===== src/rtl/tfcall_sched.sv =====
// tfcall_sched: round-robin scheduler that shares one multi-cycle function
// unit between NREQ requesters. It grants one call at a time, runs the unit
// for LAT cycles and returns the result tagged with the caller's index.
// Optional feature: define TFCALL_SCHED_ERRCNT_EN to add the saturating
// illegal-call counter output err_cnt.
module tfcall_sched #(
  parameter int NREQ = 4,
  parameter int W    = 8,
  parameter int LAT  = 2
) (
  input  logic                     clk,
  input  logic                     rst_n,
  input  logic [NREQ-1:0]          req_valid,
  output logic [NREQ-1:0]          req_ready,
  input  logic [2*NREQ-1:0]        req_op,
  input  logic [W*NREQ-1:0]        req_a,
  input  logic [W*NREQ-1:0]        req_b,
  output logic                     rsp_valid,
  input  logic                     rsp_ready,
  output logic [$clog2(NREQ)-1:0]  rsp_id,
  output logic [W-1:0]             rsp_data,
  output logic                     rsp_err,
`ifdef TFCALL_SCHED_ERRCNT_EN
  output logic [7:0]               err_cnt,
`endif
  output logic                     busy
);

  localparam int IW = $clog2(NREQ);

  localparam logic [1:0] OP_SUM     = 2'd0;
  localparam logic [1:0] OP_DOUBLE  = 2'd1;
  localparam logic [1:0] OP_CONST   = 2'd2;
  localparam logic [1:0] OP_ILLEGAL = 2'd3;

  typedef enum logic [1:0] {
    IDLE = 2'd0,
    EXEC = 2'd1,
    RESP = 2'd2
  } state_t;

  state_t        state;
  state_t        state_nxt;

  logic [IW-1:0] ptr;
  logic [IW-1:0] grant;
  logic          grant_vld;
  logic [1:0]    grant_op;
  logic [W-1:0]  grant_a;
  logic [W-1:0]  grant_b;
  logic [IW-1:0] ptr_nxt;
  logic          accept;
  logic          last_exec;

  logic [1:0]    op_q;
  logic [W-1:0]  a_q;
  logic [W-1:0]  b_q;
  logic [3:0]    cnt;
  logic [W-1:0]  result;

  // Round-robin search: the first valid requester at or after ptr wins.
  // Walking offsets downward lets the smallest offset overwrite the others.
  always_comb begin
    int j;
    grant     = '0;
    grant_vld = 1'b0;
    j         = 0;
    for (int i = NREQ - 1; i >= 0; i--) begin
      j = int'(ptr) + i;
      if (j >= NREQ) begin
        j = j - NREQ;
      end
      if (req_valid[IW'(j)]) begin
        grant     = IW'(j);
        grant_vld = 1'b1;
      end
    end
  end

  // Select the winning requester's opcode and operands out of the packed buses.
  always_comb begin
    grant_op = '0;
    grant_a  = '0;
    grant_b  = '0;
    for (int i = 0; i < NREQ; i++) begin
      if (grant == IW'(i)) begin
        grant_op = req_op[2*i +: 2];
        grant_a  = req_a[W*i +: W];
        grant_b  = req_b[W*i +: W];
      end
    end
  end

  assign ptr_nxt   = (grant == IW'(NREQ - 1)) ? '0 : grant + 1'b1;
  assign accept    = (state == IDLE) && grant_vld;
  assign last_exec = (cnt == 4'(LAT - 1));

  // Shared function unit: results are truncated to W bits, no overflow flag.
  always_comb begin
    result = '0;
    case (op_q)
      OP_SUM:    result = a_q + b_q;
      OP_DOUBLE: result = {a_q[W-2:0], 1'b0};
      OP_CONST:  result = W'(1);
      default:   result = '0;
    endcase
  end

  // State register; reset abandons any call in flight.
  always_ff @(posedge clk or negedge rst_n) begin
    if (!rst_n) begin
      state <= IDLE;
    end else begin
      state <= state_nxt;
    end
  end

  // Next-state and handshake outputs; req_ready is only raised while idle.
  always_comb begin
    state_nxt = state;
    req_ready = '0;
    rsp_valid = 1'b0;
    busy      = (state != IDLE);
    case (state)
      IDLE: begin
        if (grant_vld) begin
          req_ready[grant] = 1'b1;
          state_nxt = (grant_op == OP_ILLEGAL) ? RESP : EXEC;
        end
      end
      EXEC: begin
        if (last_exec) begin
          state_nxt = RESP;
        end
      end
      RESP: begin
        rsp_valid = 1'b1;
        if (rsp_ready) begin
          state_nxt = IDLE;
        end
      end
      default: state_nxt = IDLE;
    endcase
  end

  // Call latch, latency counter and response registers; the response fields
  // only change at accept or at the end of execution, so they hold in RESP.
  always_ff @(posedge clk or negedge rst_n) begin
    if (!rst_n) begin
      ptr      <= '0;
      op_q     <= '0;
      a_q      <= '0;
      b_q      <= '0;
      cnt      <= '0;
      rsp_id   <= '0;
      rsp_data <= '0;
      rsp_err  <= 1'b0;
    end else begin
      case (state)
        IDLE: begin
          if (grant_vld) begin
            op_q   <= grant_op;
            a_q    <= grant_a;
            b_q    <= grant_b;
            cnt    <= '0;
            rsp_id <= grant;
            ptr    <= ptr_nxt;
            if (grant_op == OP_ILLEGAL) begin
              rsp_data <= '0;
              rsp_err  <= 1'b1;
            end else begin
              rsp_err  <= 1'b0;
            end
          end
        end
        EXEC: begin
          if (last_exec) begin
            rsp_data <= result;
          end else begin
            cnt <= cnt + 4'd1;
          end
        end
        default: begin
        end
      endcase
    end
  end

`ifdef TFCALL_SCHED_ERRCNT_EN
  // Count accepted illegal calls, saturating at 255; only reset clears it.
  always_ff @(posedge clk or negedge rst_n) begin
    if (!rst_n) begin
      err_cnt <= '0;
    end else if (accept && (grant_op == OP_ILLEGAL) && (err_cnt != 8'hFF)) begin
      err_cnt <= err_cnt + 8'd1;
    end
  end
`endif

endmodule


===== config.mk =====
export PLATFORM = asap7
export DESIGN_NAME = tfcall_sched
export DESIGN_NICKNAME = d
export VERILOG_FILES = /design/src/rtl/tfcall_sched.sv
export SDC_FILE = /design/constraint.sdc
export NUM_CORES = 1
export LEC_CHECK = 0
export BUFFER_PORTS_ARGS = -buffer_cell BUFx2_ASAP7_75t_R
export CORE_MARGIN = 2.5
export CORE_UTILIZATION = 45
export CORNER = BC
export CTS_BUF_LIST = BUFx4_ASAP7_75t_R BUFx8_ASAP7_75t_R BUFx16f_ASAP7_75t_R
export DETAILED_ROUTE_END_ITERATION = 7
export GPL_TIMING_DRIVEN = 0
export PLACE_DENSITY = 0.8
export SYNTH_ARGS = -nofsm -noshare
export SYNTH_HDL_FRONTEND = slang
export SYNTH_SLANG_ARGS = --single-unit

===== constraint.sdc =====
# times in ps, capacitances in fF
create_clock -name clk -period 560 [get_ports clk]
set_clock_uncertainty 20 [all_clocks]
set_input_delay 84 -clock clk [delete_from_list [all_inputs] [get_ports clk]]
set_output_delay 84 -clock clk [all_outputs]
set_load 5 [all_outputs]

==> summary.txt, run 1 <==
Status - finished, final reports clean
Filler Cells Inserted - 486
Endpoints failing setup - 0
Initial Utilization - 0.4740
Total grt overflow - 0
CORE AREA - 82.27 um^2
Final Hold Fails - 0
Reg2reg start - a_q[0]$_DFFE_PN0P_
PostCTS Resize Cnt - 0
Port bufs - 95
Worst path slowest cell - DFFASRHQNx1
Setup bufs post-CTS - 0
Delay-heaviest family, CP - buffers and inverters
Setup TNS - 0 ps
CTS H-tree depth - 2
Initial DRC Count - 90
Via-per-instance ratio - 6.577
Non-filler cells, final - 494
ANT cells - 0
CP max FO - 10
Vias in the first global route - 3020
DR WL/cell - 2.075 um
Count leader, synth - AO21x1
Total power - 779.4 uW
CTS sink count - 37
Final GP Congestion - 0.5677
Crit share post-route - 0.6462
Max-cap violation count - 0
Avg Cell Area, Syn - 0.1350 um^2
Clock Latency Late Sink - 41 ps
Synth top area share - 0.3596
Commonest cells post-synth - AO21x1 (48), DFFASRHQNx1 (37), INVx1 (32)
Worst min path class - reg -> reg
Post-DRT Antenna Nets - 0
Hold_sp - op_q[1]$_DFFE_PN0P_
Die Area - 204.7 um^2
DRC - 0
Max_slew headroom - 0.6073
Synth unique cells - 33
Worst path arrival time - 258 ps
VDD IR max - 3882 uV
Area delta synth->final - 28.60%
Root Driver - BUFx4
Total Wirelength - 1.025 mm
Yosys warns - 1
Cell Chain, Critical Path - AND2x2, AO21x1, AOI221x1, BUFx2, BUFx2, AND3x1, BUFx2
GRT Total Usage - 0.05826
Crit path time final - 361.8 ps
Fraction of the yosys area taken by sequential cells - 0.3596
Cell taking the most area after synthesis - DFFASRHQNx1
CP startpoint - ptr[1]$_DFFE_PN0P_
Dpl hpwl - 883.5 um
FMAX - 2764 MHz
Inst Count DP - 486
CTS tree - done
Synth area leaders - DFFASRHQNx1 (36%), AO21x1 (11%), OA211x2 (7.5%)
Slew @ Worst Pin - 125.7 ps
Hold_buf cts - 0
CTS Buffer Depth - 2
CP Class - reg -> out
Pwr Density - 15540 mW/mm^2
CTS buffer count - 5
Post-Synthesis Cell Area - 39.00 um^2
Largest stage delay on the critical path - 55 ps
Endpoint class of the critical path - output port
First-pass GRT wire length - 1.558 mm
Final Max Slew Viols - 0
Routed vias - 3249
CP most frequent cell - BUFx2
I/O pin count - 96
Synth Flop Type - DFFASRHQNx1
Die width - 14.31 um
Yosys reg bits - 37
WP data required - 456 ps
Drt pass-1 iters - 4
Die Y-Extent - 14.31 um
FP Rows - 33
Leak Pwr - 24.30 nW
Count of nets after finishing - 512
Largest net degree at the start of global routing - 38
WP buf/inv - 3
Worst-path clk slew - 16 ps
Async SR Flop Fraction - 1.000
Critical Path Source Type - flop
Synth Instances - 289
Pre-CTS setup slack - 206.7 ps
RSZ-0062 raised after global routing - false
Share of layout cells above drive strength 1 - 0.4533
Setup WS post-layout - 198.2 ps
-- cell families (layout without fill, tap and decap cells) --
logic type               after synthesis  count (layout)  synth area share
AO/OA/AOI/OAI                        121             121            0.3578
XOR/XNOR                               2               2          0.008224
adder cells (fa/ha/maj)                6               6           0.03140
buffers and inverters                 55             158           0.08710
flip-flops                            37              37            0.3596
other                                  1              37          0.001121
AND/OR/NAND/NOR                       67              67            0.1548
-- final cells by class --
cell class / instances / area [um^2] / share of cell area
clock buffer: 6 / 0.6124 / 0.01221
sequential: 37 / 14.03 / 0.2797
inverter: 33 / 1.458 / 0.02907
buffer: 22 / 1.939 / 0.03866
tie: 37 / 1.618 / 0.03227
multi-input combinational: 196 / 21.53 / 0.4294
clock inverter: 2 / 0.1166 / 0.002326
timing repair buffer: 95 / 6.926 / 0.1381
tap: 66 / 1.925 / 0.03837
-- through the flow --
step,cell area (um^2),util,hold WS (ps)
after floorplan,40.58,-,18.62
after global placement,49.43,0.6007,21.08
after detailed placement,49.43,0.6007,22.36
after CTS,50.16,0.6096,22.51
after global routing,50.16,0.6096,23.64
final,50.16,0.6096,22.39
-- per-layer routing --
layer | track usage | wire length [um] | vias up
M7 | 0 | 0 | -
M6 | 0 | 0 | 0
M5 | 0.02142 | 40 | 0
M4 | 0.06976 | 254 | 30
M3 | 0.09961 | 418 | 260
M2 | 0.1008 | 311 | 1688
M1 | - | - | 1271
-- path summary, 6_finish.rpt --
check                                          end  slack [ps]  cells after the start
min in group asynchronous    rsp_id[1]$_DFFE_PN0P_          37                      1
max                                   req_ready[1]         198                      7
max reg2reg                rsp_data[7]$_DFFE_PN0P_         207                     14
max in group asynchronous       a_q[2]$_DFFE_PN0P_         452                      1
min reg2reg                    op_q[1]$_DFFE_PN0P_          22                      1
min                            op_q[1]$_DFFE_PN0P_          22                      1
-- sequential cells by signal, indices dropped and copies added, names as in the netlist --
signal and flops:
a_q 8, b_q 8, cnt 4, op_q 2, ptr 2, rsp_data 8
rsp_err 1, rsp_id 2, state 2
-- worst reg2reg max path, delay by kind of cell, from the launching register on --
kind	cells	stage delay [ps]
flops	1	55
compound gates	2	34
fa+ha+maj	6	122
simple gates	2	33
xor+xnor	2	51
buf+inv	2	26
-- report_power, final --
| part | total (mW) | internal [mW] | switching, mW |
|---|---|---|---|
| sequential | 0.205 | 0.160 | 0.0448 |
| clock | 0.0593 | 0.0267 | 0.0326 |
| combinational | 0.516 | 0.249 | 0.267 |
| total | 0.779 | 0.435 | 0.344 |
-- cell usage in the layout (no fill, tap or decap), types with 2 or more instances in the layout --
cell and n:
NAND2x1 7, BUFx4 6, OR3x1 6, AND2x2 10, AND3x1 8, BUFx4f 3
OAI21x1 5, AO22x1 3, INVx1 32, INVx2 3, BUFx6f 2, BUFx3 4
AOI21x1 2, BUFx2 108, XNOR2x2 2, OA211x2 25, AO21x1 48, FAx1 6
AND4x1 2, AO221x1 3, AOI211x1 4, TIEHIx1 37, AO222x2 16, OR4x1 2
OA21x2 4, AO21x2 8, DFFASRHQNx1 37, NOR2x1 29
Power figures use the tool's default switching activity.
==> run 2: changes to the inputs <==
ABC_AREA = 1   (was not set)
PLACE_DENSITY = 0.79   (was 0.8)
clock period = 333 ps   (was 560 ps; I/O delays follow)
==> run 2 against run 1 <==
  * The run now ends with setup timing unresolved
  * Highest routed layer unchanged
  * Critical path depth up 8
  * Worst hold slack worse by 21 ps
  * Design area up 17%
  * Critical path type is now reg -> reg
  * Synthesized area increased by 15%
  * Clock-buffer cell count unchanged
  * Utilization decreased by 0.29 points
  * Non-clock buffer count grew 9
  * Cell count grew 16%
==> summary.txt, run 2 <==
Status - finished, violations left (was finished, final reports clean)
Failing checks - setup timing
Area delta synth->final - 30.15% (was 28.60%)
Yosys reg bits - 37 (unchanged)
Total grt overflow - 0 (unchanged)
Biggest regs - a_q x8, b_q x8, rsp_data x8 (unchanged)
Hold EP - b_q[5]$_DFFE_PN0P_ (was op_q[1]$_DFFE_PN0P_)
Drt pass-1 iters - 4 (unchanged)
FP Rows - 36 (was 33)
Dpl hpwl - 944.1 um (was 883.5 um)
DRC - 0 (unchanged)
R2R Path End - rsp_data[7]$_DFFE_PN0P_ (unchanged)
CTS sink count - 37 (unchanged)
Die Y-Extent - 15.00 um (was 14.31 um)
Total Wirelength - 1.125 mm (was 1.025 mm)
Top Metal Used - M5 (unchanged)
M3 Wirelength - 504 um (was 418 um)
CP max FO - 2 (was 10)
Worst min path class - in -> reg (was reg -> reg)
CP Class - reg -> reg (was reg -> out)
I/O pin count - 96 (unchanged)
Design area - 58.60 um^2 (was 50.16 um^2)
Slew @ Worst Pin - 121.5 ps (was 125.7 ps)
Hold_sp - req_b[13] (was op_q[1]$_DFFE_PN0P_)
CTS buffer count - 5 (unchanged)
Setup TNS - -14.38 ps (was 0 ps)
CTS Buffer Depth - 2 (unchanged)
Post-DRT Antenna Nets - 0 (unchanged)
Hold_buf cts - 0 (unchanged)
Routed vias - 3556 (was 3249)
Critical Path Source Type - flop (unchanged)
CORE AREA - 96.58 um^2 (was 82.27 um^2)
Die width - 15.00 um (was 14.31 um)
Share of layout cells above drive strength 1 - 0.3625 (was 0.4533)
Worst-path clk slew - 17 ps (was 16 ps)
Pre-CTS setup slack - -25.41 ps (was 206.7 ps)
FMAX - 2879 MHz
Endpoint class of the critical path - flop (was output port)
Fraction of the yosys area taken by sequential cells - 0.3115 (was 0.3596)
XOR/XNOR Fraction of Synth Area - 0.02170 (was 0.008224)
Reg2reg start - a_q[0]$_DFFE_PN0P_ (unchanged)
Initial DRC Count - 54 (was 90)
First-pass GRT wire length - 1.723 mm (was 1.558 mm)
Largest family of logic cells by synthesized area - compound AO/OA/AOI/OAI gates (unchanged)
Synth area leaders - DFFASRHQNx1 (31%), OAI21x1 (8.0%), AO22x1 (7.3%) (was DFFASRHQNx1 (36%), AO21x1 (11%), OA211x2 (7.5%))
Worst r2r path cells - 15 (was 14)
Count of nets after finishing - 586 (was 512)
Die Area - 225.1 um^2 (was 204.7 um^2)
CTS H-tree depth - 2 (unchanged)
ANT cells - 0 (unchanged)
Setup WS post-layout - -14.38 ps (was 198.2 ps)
Wl on M2 - 362 um (was 311 um)
Final Max Slew Viols - 0 (unchanged)
RSZ-0062 raised after global routing - true (was false)
Avg Cell Area, Syn - 0.1305 um^2 (was 0.1350 um^2)
Commonest non-fill, non-tap cell in the layout - BUFx2 (unchanged)
Yosys warns - 1 (unchanged)
WP data required - 341 ps (was 456 ps)
CTS tree - done (unchanged)
Crit path time final - 347.4 ps
Largest net degree at the start of global routing - 38 (unchanged)
Port bufs - 95 (unchanged)
Worst path arrival time - 355 ps (was 258 ps)
Commonest cells post-synth - INVx1 (58), DFFASRHQNx1 (37), OAI21x1 (31) (was AO21x1 (48), DFFASRHQNx1 (37), INVx1 (32))
Crit share post-route - 1.043
Post-Synthesis Cell Area - 45.02 um^2 (was 39.00 um^2)
Simple-gate share of the synthesized area - 0.2387 (was 0.1548)
Placement Cell Area - 55.62 um^2 (was 49.43 um^2)
Async SR Flop Fraction - 1.000 (unchanged)
Cell taking the most area after synthesis - DFFASRHQNx1 (unchanged)
Compound-gate portion of the synthesized area - 0.3144 (was 0.3578)
Synth Instances - 345 (was 289)
Max-cap violation count - 0 (unchanged)
Endpoints failing setup - 1 (was 0)
GRT Total Usage - 0.05891 (was 0.05826)
Count leader, synth - INVx1 (was AO21x1)
Initial Utilization - 0.4662 (was 0.4740)
DR WL/cell - 1.960 um (was 2.075 um)
Worst hold path depth - 3 (was 1)
Final GP Congestion - 0.5344 (was 0.5677)
Final Hold Fails - 0 (unchanged)
Most frequent cells in the layout - BUFx2 (98), INVx1 (58), DFFASRHQNx1 (37), TIEHIx1 (37), OAI21x1 (31) (was BUFx2 (108), AO21x1 (48), DFFASRHQNx1 (37), TIEHIx1 (37), INVx1 (32))
Synth Flop Type - DFFASRHQNx1 (unchanged)
Adder-cell share of the synthesized area - 0.02720 (was 0.03140)
Flop2flop setup slack - -14 ps (was 207 ps)
Root Driver - BUFx4 (unchanged)
WL M4 - 186 um (was 254 um)
Synth unique cells - 32 (was 33)
Worst hold slack - 1.021 ps (was 22.39 ps)
Synth top area share - 0.3115 (was 0.3596)
Via-per-instance ratio - 6.195 (was 6.577)
Clock Latency Late Sink - 42 ps (was 41 ps)
Max_slew headroom - 0.6203 (was 0.6073)
Vias in the first global route - 3427 (was 3020)
==> run 2: layout make-up <==
class	count	area, um^2
buffer	12	1.064
clock buffer	6	0.6124
clock inverter	2	0.1166
fill	551	37.98
inverter	61	2.712
multi-input combinational	233	27.59
sequential	37	14.03
tap	72	2.100
tie	37	1.618
timing repair buffer	114	8.763
==> run 2: per-stage QoR <==
stage,cells,utilization
after floorplan,381,-
after global placement,548,0.5759
after detailed placement,548,0.5759
after CTS,567,0.5974
after global routing,574,0.6067
final,574,0.6067
==> run 2: worst max-delay path: stages, from the launching register on <==
cell and delay [ps]:
DFFASRHQNx1 45, OR2x2 21, FAx1 15, INVx1 14
FAx1 24, FAx1 18, INVx1 15, FAx1 20
FAx1 28, FAx1 20, XOR2x2 28, XNOR2x2 21
AO21x1 13, AND2x2 15, NAND3x1 7, NAND2x1 9
==> run 2: routing by layer <==
metal,track usage,vias up
M3,0.1100,218
M1,-,1408
M5,0.02583,0
M4,0.04937,54
M6,0,0
M7,0,-
M2,0.1061,1876
==> run 2: how the worst max path moves through the flow <==
stage / endpoint / cells after the start / slack, ps / startpoint
2_1_floorplan: rsp_data[7]$_DFFE_PN0P_ / 15 / -9 / a_q[0]$_DFFE_PN0P_
3_3_place_gp: rsp_data[7]$_DFFE_PN0P_ / 15 / -22 / a_q[0]$_DFFE_PN0P_
3_5_place_dp: rsp_data[7]$_DFFE_PN0P_ / 15 / -25 / a_q[0]$_DFFE_PN0P_
4_1_cts: rsp_data[7]$_DFFE_PN0P_ / 15 / -14 / a_q[0]$_DFFE_PN0P_
5_1_grt: rsp_data[7]$_DFFE_PN0P_ / 15 / -27 / a_q[0]$_DFFE_PN0P_
6_report: rsp_data[7]$_DFFE_PN0P_ / 15 / -14 / a_q[0]$_DFFE_PN0P_
==> run 2: repair_timing <==
action / CTS / global route
setup buffers: 11 / 7
cloned: 1 / 0
resized for setup: 6 / 6
setup endpoints to repair: 14 / 22
pin swaps: 14 / 24
==> run 2: kinds of logic after synthesis <==
kind of cell,count (synthesis)
buffers and inverters,74
DFF,37
adders and majority gates,6
and+or+nand+nor,108
xor gates and xnor gates,6
other,1
AOI/OAI and AO/OA,113
Power of run 2 is not shown: default switching activity piles up to over one toggle a cycle in this logic, so the estimate is an artifact.
==> run 3: changes to the inputs <==
PLACE_DENSITY = 0.69   (was 0.79)
==> run 3 against run 2 <==
  * The flow still finishes with violations (setup timing)
  * Critical path depth unchanged
  * Non-clock buffer count grew 14
  * First-iteration DRC count is 7.4% lower
  * Worst setup slack worse by 1.0 ps
  * Cell count up 2.6%
  * Via count rose by 1.1%
  * Clock-buffer cell count up 1
  * Global-route usage hardly changed
  * Register-to-register slack is essentially flat
  * Design area up 3.2%
  * Sequential share of layout area shrank 0.75 points
  * Fmax fell by 0.29%
  * Critical endpoint unchanged
  * Largest cell class unchanged
  * Highest routed layer unchanged
==> summary.txt, run 3 (same netlist as run 2, synthesis figures left out) <==
Status - finished, violations left (unchanged)
Failing checks - setup timing (unchanged)
Final GP Congestion - 0.5390 (was 0.5344)
Via-per-instance ratio - 6.104 (was 6.195)
Die Y-Extent - 15.00 um (unchanged)
Most frequent cells in the layout - BUFx2 (98), INVx1 (57), DFFASRHQNx1 (37), TIEHIx1 (37), BUFx3 (36) (was BUFx2 (98), INVx1 (58), DFFASRHQNx1 (37), TIEHIx1 (37), OAI21x1 (31))
Endpoints failing setup - 1 (unchanged)
Critical Path Source Type - flop (unchanged)
Filler Cells Inserted - 564 (was 551)
Die width - 15.00 um (unchanged)
CTS Buffer Depth - 2 (unchanged)
Vias in the first global route - 3485 (was 3427)
Inst Count DP - 548 (unchanged)
RSZ-0062 raised after global routing - true (unchanged)
CP Class - reg -> reg (unchanged)
Count of nets after finishing - 601 (was 586)
Max_slew headroom - 0.5739 (was 0.6203)
FMAX - 2870 MHz (was 2879 MHz)
Largest net degree at the start of global routing - 38 (unchanged)
Non-filler cells, final - 589 (was 574)
Drt pass-1 iters - 2 (was 4)
Port bufs - 95 (unchanged)
DRC - 0 (unchanged)
Worst min path class - in -> reg (unchanged)
Multi-input logic area - 27.95 um^2 (was 27.59 um^2)
CORE AREA - 96.58 um^2 (unchanged)
CTS tree - done (unchanged)
First-pass GRT wire length - 1.738 mm (was 1.723 mm)
Initial DRC Count - 50 (was 54)
Worst path arrival time - 367 ps (was 355 ps)
Biggest regs - a_q x8, b_q x8, rsp_data x8 (unchanged)
Total Wirelength - 1.127 mm (was 1.125 mm)
Crit share post-route - 1.046 (was 1.043)
Crit path time final - 348.4 ps (was 347.4 ps)
GRT Total Usage - 0.05898 (was 0.05891)
FP Rows - 36 (unchanged)
CTS buffer count - 5 (unchanged)
Initial Utilization - 0.4662 (unchanged)
Slew @ Worst Pin - 136.4 ps (was 121.5 ps)
CTS H-tree depth - 2 (unchanged)
Setup WS post-layout - -15.38 ps (was -14.38 ps)
Routed vias - 3595 (was 3556)
Final Max Slew Viols - 0 (unchanged)
CTS sink count - 37 (unchanged)
ANT cells - 0 (unchanged)
Root Driver - BUFx4 (unchanged)
I/O pin count - 96 (unchanged)
Area delta synth->final - 34.36% (was 30.15%)
CP max FO - 2 (unchanged)
Clock Latency Late Sink - 42 ps (about the same)
Dpl hpwl - 935.8 um (was 944.1 um)
Share of layout cells above drive strength 1 - 0.3926 (was 0.3625)
Commonest non-fill, non-tap cell in the layout - BUFx2 (unchanged)
Seq. cell area - 14.03 um^2 (unchanged)
Post-DRT Antenna Nets - 0 (unchanged)
Final Hold Fails - 0 (unchanged)
Total grt overflow - 0 (unchanged)
Max-cap violation count - 0 (unchanged)
Worst-path clk slew - 17 ps (about the same)
Die Area - 225.1 um^2 (unchanged)
DR WL/cell - 1.913 um (was 1.960 um)
WP data required - 352 ps (was 341 ps)
Endpoint class of the critical path - flop (unchanged)
==> run 3: cell types whose count changed in the layout (fill, tap and decap cells not counted), moves of 2 or more <==
cell and delta:
NAND2x2 +5, BUFx3 +12, BUFx8 +2, NAND2x1 -5
==> run 3: worst max-delay path, stage by stage (launching register included) <==
cell,delay [ps]
DFFASRHQNx1,45
OR2x2,21
FAx1,15
INVx1,12
FAx1,22
FAx1,20
INVx1,14
FAx1,21
FAx1,28
FAx1,21
XOR2x2,30
XNOR2x2,25
AO21x1,15
AND2x2,15
NAND3x1,13
NAND2x1,7
==> run 3: cell type report <==
type                    count  share of cell area
clock buffers               7             0.01422
well taps                  72             0.03471
flip-flops and latches     37              0.2319
multi-input cells         234              0.4620
clock inverters             1           0.0009641
repair buffers            128              0.1661
inverters                  61             0.04531
plain buffers              12             0.01808
tie cells                  37             0.02675
==> run 3: per-layer routing <==
metal | wire, um | part of all wire | track usage | vias to the layer above
M4 | 163 | 0.14 | 0.04177 | 56
M1 | - | - | - | 1442
M7 | 0 | 0 | 0 | -
M3 | 504 | 0.45 | 0.1048 | 193
M6 | 0 | 0 | 0 | 0
M5 | 93 | 0.083 | 0.03321 | 0
M2 | 366 | 0.32 | 0.1128 | 1904
==> run 3: path summary, 6_finish.rpt <==
path	slack, ps	startpoint	cells past startpoint	end
max	-15	a_q[0]$_DFFE_PN0P_	15	rsp_data[7]$_DFFE_PN0P_
min	2	req_b[15]	3	b_q[7]$_DFFE_PN0P_
max reg2reg	-15	a_q[0]$_DFFE_PN0P_	15	rsp_data[7]$_DFFE_PN0P_
min reg2reg	18	a_q[3]$_DFFE_PN0P_	1	a_q[3]$_DFFE_PN0P_
max in group asynchronous	255	rst_n	1	b_q[6]$_DFFE_PN0P_
min in group asynchronous	3	rst_n	1	a_q[0]$_DFFE_PN0P_
==> run 3: per-stage QoR <==
step,worst slack [ps],hold slack (ps),instance area [um^2],setup TNS (ps),util
floorplan,-8.841,13.05,46.60,-8.841,-
global placement,-20.83,18.07,55.62,-33.69,0.5759
detailed placement,-26.20,18.33,55.62,-65.47,0.5759
CTS,-14.55,1.192,57.61,-14.55,0.5965
global route,-27.27,0.7397,60.49,-50.21,0.6264
finish,-15.38,1.811,60.49,-15.38,0.6264
==> run 3: what timing repair did <==
action / 4_1_cts / 5_1_grt
hold buffers: 0 / 0
gates resized for setup: 2 / 19
setup buffers: 11 / 21
pin swaps: 3 / 24
endpoints found under the setup margin: 15 / 21
gates cloned: 0 / 2
Power of run 3 is left out for the same reason.
